<file path="config.mk">
export PLATFORM = asap7
export DESIGN_NAME = usb_fs_out_ctrl
export DESIGN_NICKNAME = d
export VERILOG_FILES = /design/src/rtl/usb_fs_out_ctrl.sv
export SDC_FILE = /design/constraint.sdc
export NUM_CORES = 1
export LEC_CHECK = 0
export BUFFER_PORTS_ARGS = -buffer_cell BUFx2_ASAP7_75t_R
export CAP_MARGIN = 15
export CORE_MARGIN = 2.5
export CORE_UTILIZATION = 54
export CORNER = WC
export CTS_BUF_LIST = BUFx4_ASAP7_75t_R BUFx8_ASAP7_75t_R
export CTS_CLUSTER_DIAMETER = 5
export CTS_CLUSTER_SIZE = 24
export DETAILED_ROUTE_END_ITERATION = 16
export PLACE_DENSITY = 0.77
export SLEW_MARGIN = 20
export SYNTH_ARGS = -nofsm -noshare
export SYNTH_HDL_FRONTEND = slang
export SYNTH_SLANG_ARGS = --single-unit
</file>
<file path="constraint.sdc">
# times in ps, capacitances in fF
create_clock -name clk -period 480 [get_ports clk]
set_clock_uncertainty 10 [all_clocks]
set_input_delay 48 -clock clk [delete_from_list [all_inputs] [get_ports clk]]
set_output_delay 48 -clock clk [all_outputs]
set_load 1 [all_outputs]
</file>
<file path="src/rtl/usb_fs_out_ctrl.sv">
// usb_fs_out_ctrl: OUT/SETUP receive-path protocol controller for a full-speed
// USB device. Tracks token + data transactions, forwards payload bytes (never
// the trailing CRC16) to the selected endpoint buffer and requests a handshake.
// Build option: define USB_OUT_TOGGLE_EN for per-endpoint data toggle tracking
// and retransmission detection; without it any valid DATA0/DATA1 is accepted.
module usb_fs_out_ctrl #(
  parameter int NUM_EP  = 4,
  parameter int MAX_PKT = 64,
  parameter int TIMEOUT = 64
) (
  input  logic              clk,
  input  logic              reset_n,
  input  logic [6:0]        dev_addr,
  input  logic              rx_pkt_start,
  input  logic              rx_pkt_end,
  input  logic [3:0]        rx_pid,
  input  logic [6:0]        rx_addr,
  input  logic [3:0]        rx_endp,
  input  logic              rx_valid_packet,
  input  logic              rx_data_put,
  input  logic [7:0]        rx_data,
  input  logic [NUM_EP-1:0] ep_out_ready,
  input  logic [NUM_EP-1:0] ep_stall,
  output logic [3:0]        ep_sel,
  output logic              ep_data_put,
  output logic [7:0]        ep_data,
  output logic              ep_commit,
  output logic              ep_abort,
  output logic              ep_setup,
  output logic              hs_req,
  output logic [3:0]        hs_pid,
  input  logic              hs_ack
);

  localparam logic [3:0] PID_OUT   = 4'b0001;
  localparam logic [3:0] PID_SETUP = 4'b1101;
  localparam logic [3:0] PID_DATA0 = 4'b0011;
  localparam logic [3:0] PID_DATA1 = 4'b1011;
  localparam logic [3:0] PID_ACK   = 4'b0010;
  localparam logic [3:0] PID_NAK   = 4'b1010;
  localparam logic [3:0] PID_STALL = 4'b1110;

  typedef enum logic [2:0] {
    S_IDLE,
    S_TOKEN_CHK,
    S_DATA_WAIT,
    S_DATA_RX,
    S_DATA_CHK,
    S_HS
  } state_t;

  state_t      state;
  logic        tok_setup;
  logic [6:0]  tok_addr;
  logic [3:0]  tok_endp;
  logic [3:0]  data_pid;
  logic [7:0]  byte_cnt;
  logic        babble;
  logic [15:0] tmo_cnt;
  logic        vld_p0;
  logic        vld_p1;
  logic [7:0]  hold_p0;
  logic [7:0]  hold_p1;
  logic [15:0] ready_ext;
  logic [15:0] stall_ext;
`ifdef USB_OUT_TOGGLE_EN
  logic [15:0] toggle;
`endif

  // Endpoint flags widened to 16 so the 4-bit ep_sel always indexes in range
  assign ready_ext = 16'(ep_out_ready);
  assign stall_ext = 16'(ep_stall);

  function automatic logic is_data_pid(input logic [3:0] pid);
    return (pid == PID_DATA0) || (pid == PID_DATA1);
  endfunction

  // Two-byte holding pipe: a byte is only released once two newer bytes
  // arrived, so the final two (CRC16) bytes are never forwarded
  always_ff @(posedge clk) begin
    if (state == S_DATA_RX && rx_data_put) begin
      hold_p1 <= hold_p0;
      hold_p0 <= rx_data;
    end
  end

  // Transaction FSM with registered endpoint and handshake outputs
  always_ff @(posedge clk or negedge reset_n) begin
    if (!reset_n) begin
      state       <= S_IDLE;
      tok_setup   <= 1'b0;
      tok_addr    <= '0;
      tok_endp    <= '0;
      data_pid    <= '0;
      byte_cnt    <= '0;
      babble      <= 1'b0;
      tmo_cnt     <= '0;
      vld_p0      <= 1'b0;
      vld_p1      <= 1'b0;
      ep_sel      <= '0;
      ep_data_put <= 1'b0;
      ep_data     <= '0;
      ep_commit   <= 1'b0;
      ep_abort    <= 1'b0;
      ep_setup    <= 1'b0;
      hs_req      <= 1'b0;
      hs_pid      <= '0;
`ifdef USB_OUT_TOGGLE_EN
      toggle      <= '0;
`endif
    end else begin
      ep_data_put <= 1'b0;
      ep_commit   <= 1'b0;
      ep_abort    <= 1'b0;
      case (state)
        S_IDLE: begin
          if (rx_pkt_end && (rx_pid == PID_OUT || rx_pid == PID_SETUP)) begin
            tok_setup <= (rx_pid == PID_SETUP);
            tok_addr  <= rx_addr;
            tok_endp  <= rx_endp;
            state     <= S_TOKEN_CHK;
          end
        end
        S_TOKEN_CHK: begin
          if (rx_pkt_start) begin
            state <= S_IDLE;
          end else if (rx_valid_packet && tok_addr == dev_addr &&
                       {1'b0, tok_endp} < 5'(NUM_EP)) begin
            ep_sel   <= tok_endp;
            ep_setup <= tok_setup;
            byte_cnt <= '0;
            babble   <= 1'b0;
            tmo_cnt  <= '0;
            vld_p0   <= 1'b0;
            vld_p1   <= 1'b0;
            state    <= S_DATA_WAIT;
          end else begin
            state <= S_IDLE;
          end
        end
        S_DATA_WAIT: begin
          if (rx_pkt_start) begin
            state <= S_DATA_RX;
          end else if (tmo_cnt == 16'(TIMEOUT - 1)) begin
            ep_setup <= 1'b0;
            state    <= S_IDLE;
          end else begin
            tmo_cnt <= tmo_cnt + 16'd1;
          end
        end
        S_DATA_RX: begin
          if (rx_pkt_start) begin
            // framing error: drop anything already handed to the buffer
            ep_abort <= (byte_cnt != 8'd0) || babble;
            ep_setup <= 1'b0;
            state    <= S_IDLE;
          end else if (rx_pkt_end) begin
            data_pid <= rx_pid;
            state    <= S_DATA_CHK;
          end else if (rx_data_put) begin
            vld_p0 <= 1'b1;
            vld_p1 <= vld_p0;
            if (vld_p1) begin
              if (babble || byte_cnt == 8'(MAX_PKT)) begin
                babble <= 1'b1;
              end else begin
                ep_data_put <= 1'b1;
                ep_data     <= hold_p1;
                byte_cnt    <= byte_cnt + 8'd1;
              end
            end
          end
        end
        S_DATA_CHK: begin
          ep_setup <= 1'b0;
          state    <= S_IDLE;
          if (!rx_valid_packet || !is_data_pid(data_pid) || babble) begin
            ep_abort <= 1'b1;
          end else if (ep_setup) begin
            // SETUP must always be accepted regardless of halt state
            if (ready_ext[ep_sel]) begin
              ep_commit <= 1'b1;
              hs_req    <= 1'b1;
              hs_pid    <= PID_ACK;
              state     <= S_HS;
`ifdef USB_OUT_TOGGLE_EN
              toggle[ep_sel] <= 1'b1;
`endif
            end else begin
              ep_abort <= 1'b1;
            end
          end else if (stall_ext[ep_sel]) begin
            ep_abort <= 1'b1;
            hs_req   <= 1'b1;
            hs_pid   <= PID_STALL;
            state    <= S_HS;
          end else if (!ready_ext[ep_sel]) begin
            ep_abort <= 1'b1;
            hs_req   <= 1'b1;
            hs_pid   <= PID_NAK;
            state    <= S_HS;
          end else begin
            hs_req <= 1'b1;
            hs_pid <= PID_ACK;
            state  <= S_HS;
`ifdef USB_OUT_TOGGLE_EN
            // a mismatched toggle is a retransmission the host missed our ACK for
            if ((data_pid == PID_DATA1) == toggle[ep_sel]) begin
              ep_commit      <= 1'b1;
              toggle[ep_sel] <= ~toggle[ep_sel];
            end else begin
              ep_abort <= 1'b1;
            end
`else
            ep_commit <= 1'b1;
`endif
          end
        end
        S_HS: begin
          if (hs_ack) begin
            hs_req <= 1'b0;
            state  <= S_IDLE;
          end
        end
        default: state <= S_IDLE;
      endcase
    end
  end

endmodule

</file>
==> flow_metrics.tcl, run 1 <==
set metrics [dict create \
    cpPeakStageDelay_ps 99 \
    drc 0 \
    cts_tree "done" \
    h-tree-depth 3 \
    grt_use_total 0.0624 \
    drt_iter0_drc 119 \
    hold_slack_ps 6.02 \
    first_pass_iters 4 \
    ys.warnings.count 1 \
    cts_inserted_buffers 9 \
    setup-violations-final 0 \
    fin_nets 691 \
    dr_wl_m3_um 625 \
    antenna_cells 0 \
    post-route-min-period_ps 472 \
    syn-mean-instance-area_um2 0.139 \
    final_core_util 0.716 \
    placed_cells 662 \
    clkSinkCount 81 \
    rsz0062_at_grt "no" \
    critPathCaptureType "flop" \
    crit_end "tmo_cnt[15]" \
    clock_latency_ps 95 \
    port_buffers 64 \
    relSlewSlack 0.649 \
    grt_max_degree 43 \
    fill_cells 557 \
    cap_violations 0 \
    yosysTopAreaCell "DFFASRHQNx1" \
    start_kind "flop" \
    avgRoutedWirePerCell_um 1.74 \
    wl_m2_um 443 \
    die_w_um 15.7 \
    ys_seq_area_frac 0.474 \
    synth.cell_area_um2 61.8 \
    cellPowerDensity_nw_per_um2 8210 \
    core_area_um2 109 \
    finalWirelength_mm 1.27 \
    drv_slew 0 \
    final_hold_viol_count 0 \
    die_height_um 15.7 \
    critPathKind "flop to flop" \
    antenna_left 0 \
    clk_pin_slew_ps 40 \
    clock_path_buffers 2 \
    fmax_ghz 2.12 \
    avgViaCountPerCell 6.45 \
    start_util 0.566 \
    cpMostUsedCell "OR5x1" \
    startpoint "tmo_cnt[4]" \
    arrival_ps 530 \
    ctsRootBufferMaster "BUFx4" \
    critPathMaxFanout 4 \
    yosys_most_used_dff "DFFASRHQNx1" \
    synthTopCellsByArea "DFFASRHQNx1 (40%), DFFHQNx1 (7.6%), OA21x2 (7.3%)" \
    leakagePower_nw 789 \
    top_level_ports 66 \
    cp_data_required_time_ps 538 \
    ys_seq_elements 81 \
    area_delta_synth_final_pct 26.5 \
    rows 38 \
    peakVddDrop_v 0.00326 \
    yosysMostFrequentCell "DFFASRHQNx1" \
    syn_inst 443 \
    r2r_slack_ps 8 \
    tightest_slew_ps 112 \
    cp_slowest_cell "DFFASRHQNx1" \
    dp_hpwl_um 942 \
    reg2reg_to "tmo_cnt[15]" \
    grt_pass1_vias 4424 \
    holdPathStages 3 \
    reg2reg_from "tmo_cnt[4]" \
    ff2ff_path_depth 6 \
    die-area_um2 246 \
    synth_common_cells "DFFASRHQNx1 (65), INVx1 (56), OA21x2 (44)" \
    finalPower_mw 0.642 \
    synth_top_area_frac 0.399 \
    finalNonFillerCells 727 \
    gp_congestion 0.583 \
    vias 4691 \
    grt-ovfl-total 0 \
    holdCritStartpoint "rx_pid[0]" \
    drive_gt1_frac 0.369 \
    fin_crit_sh 0.983 \
    top_layer_used "M5" \
    seq_area_um2 29.3 \
    synth_cell_type_count 33 \
    multi_input_area_um2 28.5 \
    wl_m4_um 140 \
    grt_pass1_wl_mm 2.07 \
    status "complete, no violations" \
    hold_class "input port to flop" \
    path_cells "OR5x1 -> OR3x1 -> OR5x1 -> OR4x1 -> OAI21x1 -> OA21x2" \
    async_flop_share 0.802 \
]
[critical path: cells and delay by family (launching register included)]
kind	cells	cell delay, ps
flip-flops	1	99
AO/OA/AOI/OAI	2	54
AND/OR/NAND/NOR	4	283
[metrics by stage]
step	cell area [um2]	setup slack (ps)	TNS, ps
floorplan	64.7	-56.3	-155
global placement	72.8	3.27	0
detailed placement	72.8	-0.658	-0.658
CTS	78.0	3.65	0
global route	78.2	0.367	0
finish	78.2	7.98	0
[power by group]
part | total (mW) | internal [mW] | leakage [nW] | switching, mW
clock network | 0.0981 | 0.0385 | 29.1 | 0.0595
logic | 0.274 | 0.146 | 562 | 0.128
registers | 0.269 | 0.228 | 198 | 0.0410
[what timing repair did]
item                                    in CTS  in global routing
hold endpoints to repair                    67                  2
cloned                                       0                  0
endpoints found under the setup margin       2                 10
hold buffers                                47                  2
pin swaps                                    1                  3
setup buffers                                0                  0
[worst min path at each step]
stage,end
2_1_floorplan,babble
3_3_place_gp,hold_p1[2]
3_5_place_dp,hs_pid[1]
4_1_cts,ep_abort
5_1_grt,data_pid[0]
6_report,data_pid[0]
[sequential cells by signal (all words and copies together), names as in the netlist, 3 cells and up]
| signal | flops |
|---|---|
| tmo_cnt | 16 |
| byte_cnt | 8 |
| data_pid | 3 |
| ep_data | 8 |
| hs_pid | 3 |
| tok_addr | 7 |
| ep_sel | 4 |
| tok_endp | 4 |
| hold_p0 | 8 |
| state | 3 |
| hold_p1 | 8 |
[routing by layer]
layer | track usage | vias to the layer above
M7 | 0 | -
M6 | 0 | 0
M5 | 0.0244 | 0
M4 | 0.0221 | 54
M3 | 0.126 | 294
M2 | 0.131 | 2491
M1 | - | 1852
[cells by family (layout without fill, tap and decap cells)]
group | Yosys count | after routing | share of synthesized area
simple gates | 151 | 151 | 0.227
compound gates | 124 | 124 | 0.211
flops | 81 | 81 | 0.474
buf+inv | 76 | 220 | 0.0632
xor+xnor | 9 | 9 | 0.0234
other cells | 2 | 66 | 0.00142
[cell type report]
class                      count  area share
timing repair buffer         147       0.140
multi-input combinational    284       0.365
sequential                    81       0.375
tap                           76      0.0284
clock buffer                  10      0.0140
clock inverter                 6     0.00802
inverter                      57      0.0323
tie                           66      0.0369
[cells in the final DEF, fill, tap and decap left out, drive strengths merged, types with 2 or more instances in the layout]
master     synthesis  layout
AO21              41      41
OAI21             13      13
AND5               7       7
OA211              5       5
OR5                5       5
AOI21             12      12
TIEHI              1      65
OR3               20      20
DFFHQN            16      16
DFFASRHQN         65      65
XOR2               8       8
AO32               3       3
NAND3              2       2
OA21              44      44
AND4              12      12
AND3              23      23
OR4                5       5
BUF               19     157
NAND2             42      42
INV               57      63
AOI211             2       2
NOR2              19      19
OR2                9       9
AND2               6       6
Power figures use the tool's default switching activity.
==> run 2: changes to the inputs <==
- REMOVE_ABC_BUFFERS: default -> 1
==> run 2 against run 1 <==
Effect of this change: critical path depth is 1 higher; sequential share of layout area fell by 0.098 points; die area unchanged; setup slack lost 3.3 ps; non-clock buffer count rose by 6; power about the same; clock power is 2.1% lower; routed wire length rose by 3.8%; via count up 2.1%; largest cell class unchanged.
==> flow_metrics.tcl, run 2 (same netlist as run 1, synthesis figures left out) <==
set metrics [dict create \
    status "complete, no violations" \
    grt_pass1_wl_mm 2.14 \
    dpl_worst_slack_ps -3.75 \
    largest_reg_flops 16 \
    drc 0 \
    top_level_ports 66 \
    dp_hpwl_um 968 \
    fin_nets 697 \
    final_hold_viol_count 0 \
    relSlewSlack 0.298 \
    hold_class "input port to flop" \
    critPathMaxFanout 4 \
    vias 4791 \
    rsz0062_at_grt "yes" \
    fmax_ghz 2.10 \
    grt_use_total 0.0654 \
    multi_input_area_um2 28.5 \
    area_delta_synth_final_pct 26.8 \
    cap_violations 0 \
    grt-ovfl-total 0 \
    cp_slowest_cell "DFFASRHQNx1" \
    fill_cells 539 \
    seq_area_um2 29.3 \
    cts_inserted_buffers 9 \
    path_cells "OR5x1 -> OR3x1 -> OR5x1 -> BUFx3 -> OR3x1 -> AO21x1 -> OA21x2" \
    gp_congestion 0.583 \
    start_util 0.566 \
    port_buffers 64 \
    setup-violations-final 0 \
    cp_top_family "simple AND/OR/NAND/NOR gates" \
    antenna_cells 0 \
    grt_pass1_vias 4584 \
    finalWorstSetupSlack_ps 4.66 \
    critPathCaptureType "flop" \
    grt_max_degree 34 \
    final_core_util 0.718 \
    clk_pin_slew_ps 39 \
    ctsRootBufferMaster "BUFx4" \
    mostFrequentLayoutCells "BUFx2 (146), DFFASRHQNx1 (65), TIEHIx1 (65)" \
    finalPower_mw 0.642 \
    holdCritStartpoint "rx_pid[0]" \
    critPathBufInv 1 \
    rows 38 \
    reg2reg_from "tmo_cnt[0]" \
    tightest_slew_ps 225 \
    drt_iter0_drc 142 \
    final_common_cell "BUFx2" \
    first_pass_iters 3 \
    cellPowerDensity_nw_per_um2 8190 \
    die_height_um 15.7 \
    finalWirelength_mm 1.31 \
    die-area_um2 246 \
    avgViaCountPerCell 6.54 \
    setup_tns_ps 0 \
    post-route-min-period_ps 475 \
    arrival_ps 555 \
    core_area_um2 109 \
    drv_slew 0 \
    die_w_um 15.7 \
    antenna_left 0 \
    avgRoutedWirePerCell_um 1.79 \
    peakVddDrop_v 0.00383 \
    clock_latency_ps 93 \
    start_kind "flop" \
    cpPeakStageDelay_ps 101 \
    clkSinkCount 81 \
    drive_gt1_frac 0.373 \
    h-tree-depth 3 \
    critPathKind "flop to flop" \
    clock_path_buffers 2 \
    leakagePower_nw 789 \
    cts_tree "done" \
    cp_data_required_time_ps 559 \
    startpoint "tmo_cnt[0]" \
    fin_crit_sh 0.990 \
    largest-register "tmo_cnt" \
]
-- run 2: cell count changes in the layout (fill, tap and decap cells not counted), moves of 2 or more --
cell	change
BUFx2	+6
BUFx3	+2
BUFx6f	-2
INVx6	-2
-- run 2: tightest hold or removal path: stages --
cell	delay, ps
BUFx2	24
BUFx2	30
OA21x2	36
-- run 2: layer usage --
metal,wire length (um),track usage,vias to the layer above
M5,89,0.0288,0
M1,-,-,1864
M4,133,0.0237,64
M3,659,0.134,278
M7,0,0,-
M6,0,0,0
M2,431,0.132,2585
-- run 2: path summary, 6_finish.rpt --
check / endpoint / slack (ps) / depth (start not counted)
worst min-delay path: data_pid[0] / 7 / 3
worst max-delay path: tmo_cnt[14] / 5 / 7
worst min register to register: hold_p1[1] / 71 / 1
max in group asynchronous: tmo_cnt[4] / 348 / 4
worst max register to register: tmo_cnt[14] / 5 / 7
min in group asynchronous: byte_cnt[2] / 23 / 4
-- run 2: repair_timing --
| item | in CTS | in global routing |
|---|---|---|
| setup endpoints to repair | 2 | 8 |
| hold buffers | 41 | 6 |
| pin swaps | 2 | 4 |
| setup buffers | 1 | 1 |
| resized for setup | 0 | 1 |
| endpoints found under the hold margin | 57 | 13 |
-- run 2: area by class of cell --
cell class	count	share of cell area
Clock buffer	11	0.0153
Clock inverter	5	0.00614
Inverter	57	0.0320
Multi-Input combinational cell	284	0.364
Sequential cell	81	0.374
Tap cell	76	0.0283
Tie cell	66	0.0368
Timing Repair Buffer	153	0.144
-- run 2: report_power, final --
group	switching, mW	internal (mW)
Clock	0.0562	0.0397
Combinational	0.129	0.148
Sequential	0.0396	0.228
-- run 2: metrics by stage --
| stage | hold WS, ps | instance area (um2) | std cells |
|---|---|---|---|
| after floorplan | 9.75 | 63.2 | 488 |
| after global placement | 68.6 | 73.1 | 668 |
| after detailed placement | 69.2 | 73.1 | 668 |
| after CTS | 0.124 | 77.8 | 726 |
| after global routing | 2.11 | 78.4 | 733 |
| final | 6.58 | 78.4 | 733 |
==> run 3: changes to the inputs <==
- GPL_TIMING_DRIVEN: default -> 0
- PLACE_DENSITY: 0.77 -> 0.79
==> run 3 against run 2 <==
Effect of this change: routed wire length grew 3.4%; flip-flop and latch count is the same; critical path depth is the same; utilization grew 2.0 points; register-to-register slack lost 4 ps; critical path type unchanged; critical endpoint is now byte_cnt[3]; largest cell class unchanged.
==> flow_metrics.tcl, run 3 (same netlist as run 1, synthesis figures left out) <==
set metrics [dict create \
    cts_tree "done" \
    ff2ff_path_depth 7 \
    p_switching_mw 0.233 \
    peakVddDrop_v 0.00438 \
    grt-ovfl-total 0 \
    critPathBufInv 2 \
    cap_violations 0 \
    power_frac_clock 0.143 \
    dp_hpwl_um 935 \
    top_level_ports 66 \
    first_pass_iters 4 \
    clkSinkCount 81 \
    drt_iter0_drc 105 \
    finalWirelength_mm 1.36 \
    start_util 0.566 \
    tightest_slew_ps 125 \
    antenna_left 0 \
    grt_max_degree 27 \
    power_frac_seq 0.418 \
    die_w_um 15.7 \
    fill_cells 551 \
    path_cells "BUFx2 -> INVx1 -> OR3x1 -> OR3x1 -> OR2x2 -> NAND2x1 -> OA21x2" \
    cellInternalPower_mw 0.421 \
    setup-violations-final 0 \
    avgViaCountPerCell 6.58 \
    final_common_cell "BUFx2" \
    finalNonFillerCells 740 \
    start_kind "flop" \
    die-area_um2 246 \
    reg2reg_to "byte_cnt[3]" \
    port_buffers 64 \
    fmax_ghz 2.09 \
    rows 38 \
    fin_crit_sh 0.998 \
    final_core_util 0.738 \
    gp_congestion 0.558 \
    cpPeakStageDelay_ps 113 \
    cp_data_required_time_ps 534 \
    cp_top_family "simple AND/OR/NAND/NOR gates" \
    fin_nets 704 \
    comb_power_share 0.439 \
    drive_gt1_frac 0.393 \
    cts_inserted_buffers 9 \
    h-tree-depth 3 \
    cellPowerDensity_nw_per_um2 8130 \
    status "complete, no violations" \
    dpl_worst_slack_ps -197 \
    largest_reg_flops 16 \
    holdPathStages 3 \
    cp_slowest_cell "DFFASRHQNx1" \
    r2r_slack_ps 1 \
    grt_pass1_wl_mm 2.11 \
    drc 0 \
    drv_slew 0 \
    critPathCaptureType "flop" \
    min_to "data_pid[1]" \
    largest-register "tmo_cnt" \
    critPathKind "flop to flop" \
    antenna_cells 0 \
    grt_use_total 0.0649 \
    relSlewSlack 0.610 \
    critPathMaxFanout 6 \
    hold_class "input port to flop" \
    holdCritStartpoint "rx_pid[1]" \
    ctsRootBufferMaster "BUFx4" \
    finalWorstSetupSlack_ps 1.04 \
    post-route-min-period_ps 479 \
    setup_tns_ps 0 \
    dr_wl_m3_um 700 \
    wl_m2_um 456 \
    core_area_um2 109 \
    rsz0062_at_grt "yes" \
    arrival_ps 533 \
    cpMostUsedCell "OR3x1" \
    final_hold_viol_count 0 \
    vias 4866 \
    area_delta_synth_final_pct 30.4 \
    clk_pin_slew_ps 39 \
    clock_latency_ps 94 \
    reg2reg_from "state[2]" \
    leakagePower_nw 845 \
    wl_m4_um 119 \
    die_height_um 15.7 \
    placed_cells 633 \
    mostFrequentLayoutCells "BUFx2 (140), DFFASRHQNx1 (65), TIEHIx1 (65)" \
    avgRoutedWirePerCell_um 1.84 \
    power.share.switching 0.356 \
    grt_pass1_vias 4507 \
    clock_path_buffers 2 \
]
-- run 3: cell count changes in the layout (fill, tap and decap cells not counted), moves of 3 or more --
cell    before  now
BUFx6f       0    5
INVx3        1    4
BUFx2      146  140
BUFx4f       0    3
BUFx3        6    9
-- run 3: how the worst max path moves through the flow --
stage                            from     endpoint  depth (start not counted)
after floorplan              state[1]       vld_p1                          6
after global placement       state[1]       vld_p1                          6
after detailed placement     state[1]       vld_p1                          6
after CTS                  tmo_cnt[4]  tmo_cnt[15]                          6
after global routing      tmo_cnt[10]  tmo_cnt[12]                          8
final                        state[2]  byte_cnt[3]                          7
-- run 3: worst min-delay path, stage by stage --
cell and delay [ps]:
BUFx2 24, BUFx2 28, OA21x2 36
-- run 3: area by class of cell --
class / count / area [um2] / area share
sequential: 81 / 29.3 / 0.364
multi-input combinational: 284 / 29.3 / 0.363
clock buffer: 10 / 1.09 / 0.0136
clock inverter: 6 / 0.510 / 0.00633
tap: 76 / 2.22 / 0.0275
inverter: 57 / 2.55 / 0.0317
tie: 66 / 2.89 / 0.0358
timing repair buffer: 160 / 12.8 / 0.158
-- run 3: metrics by stage --
step                      area [um2]  power [mW]  hold WS (ps)
after floorplan                 63.2       0.478          9.75
after global placement          70.1       0.517          71.1
after detailed placement        71.0       0.525          55.6
after CTS                       78.1       0.635         0.515
after global routing            80.6       0.678         0.795
final                           80.6       0.655          6.18
-- run 3: power by group through the flow --
stage                     combinational, mW  sequential, mW  clock [mW]
final                                 0.288           0.274      0.0934
after global routing                  0.301           0.278      0.0996
after CTS                             0.266           0.275      0.0940
after detailed placement              0.235           0.290           0
after global placement                0.229           0.288           0
after floorplan                       0.195           0.282           0
-- run 3: what timing repair did --
item / in CTS / in global routing
hold buffers: 44 / 5
setup endpoints to repair: 52 / 24
pin swaps: 5 / 7
resized for setup: 9 / 13
setup buffers: 23 / 17
endpoints found under the hold margin: 47 / 5
gates cloned: 0 / 2
-- run 3: routing by layer --
| metal | track usage | vias up | share of wire |
|---|---|---|---|
| M2 | 0.129 | 2646 | 0.34 |
| M6 | 0 | 0 | 0 |
| M4 | 0.0186 | 64 | 0.088 |
| M3 | 0.136 | 278 | 0.52 |
| M5 | 0.0314 | 0 | 0.061 |
| M1 | - | 1878 | - |
| M7 | 0 | - | 0 |
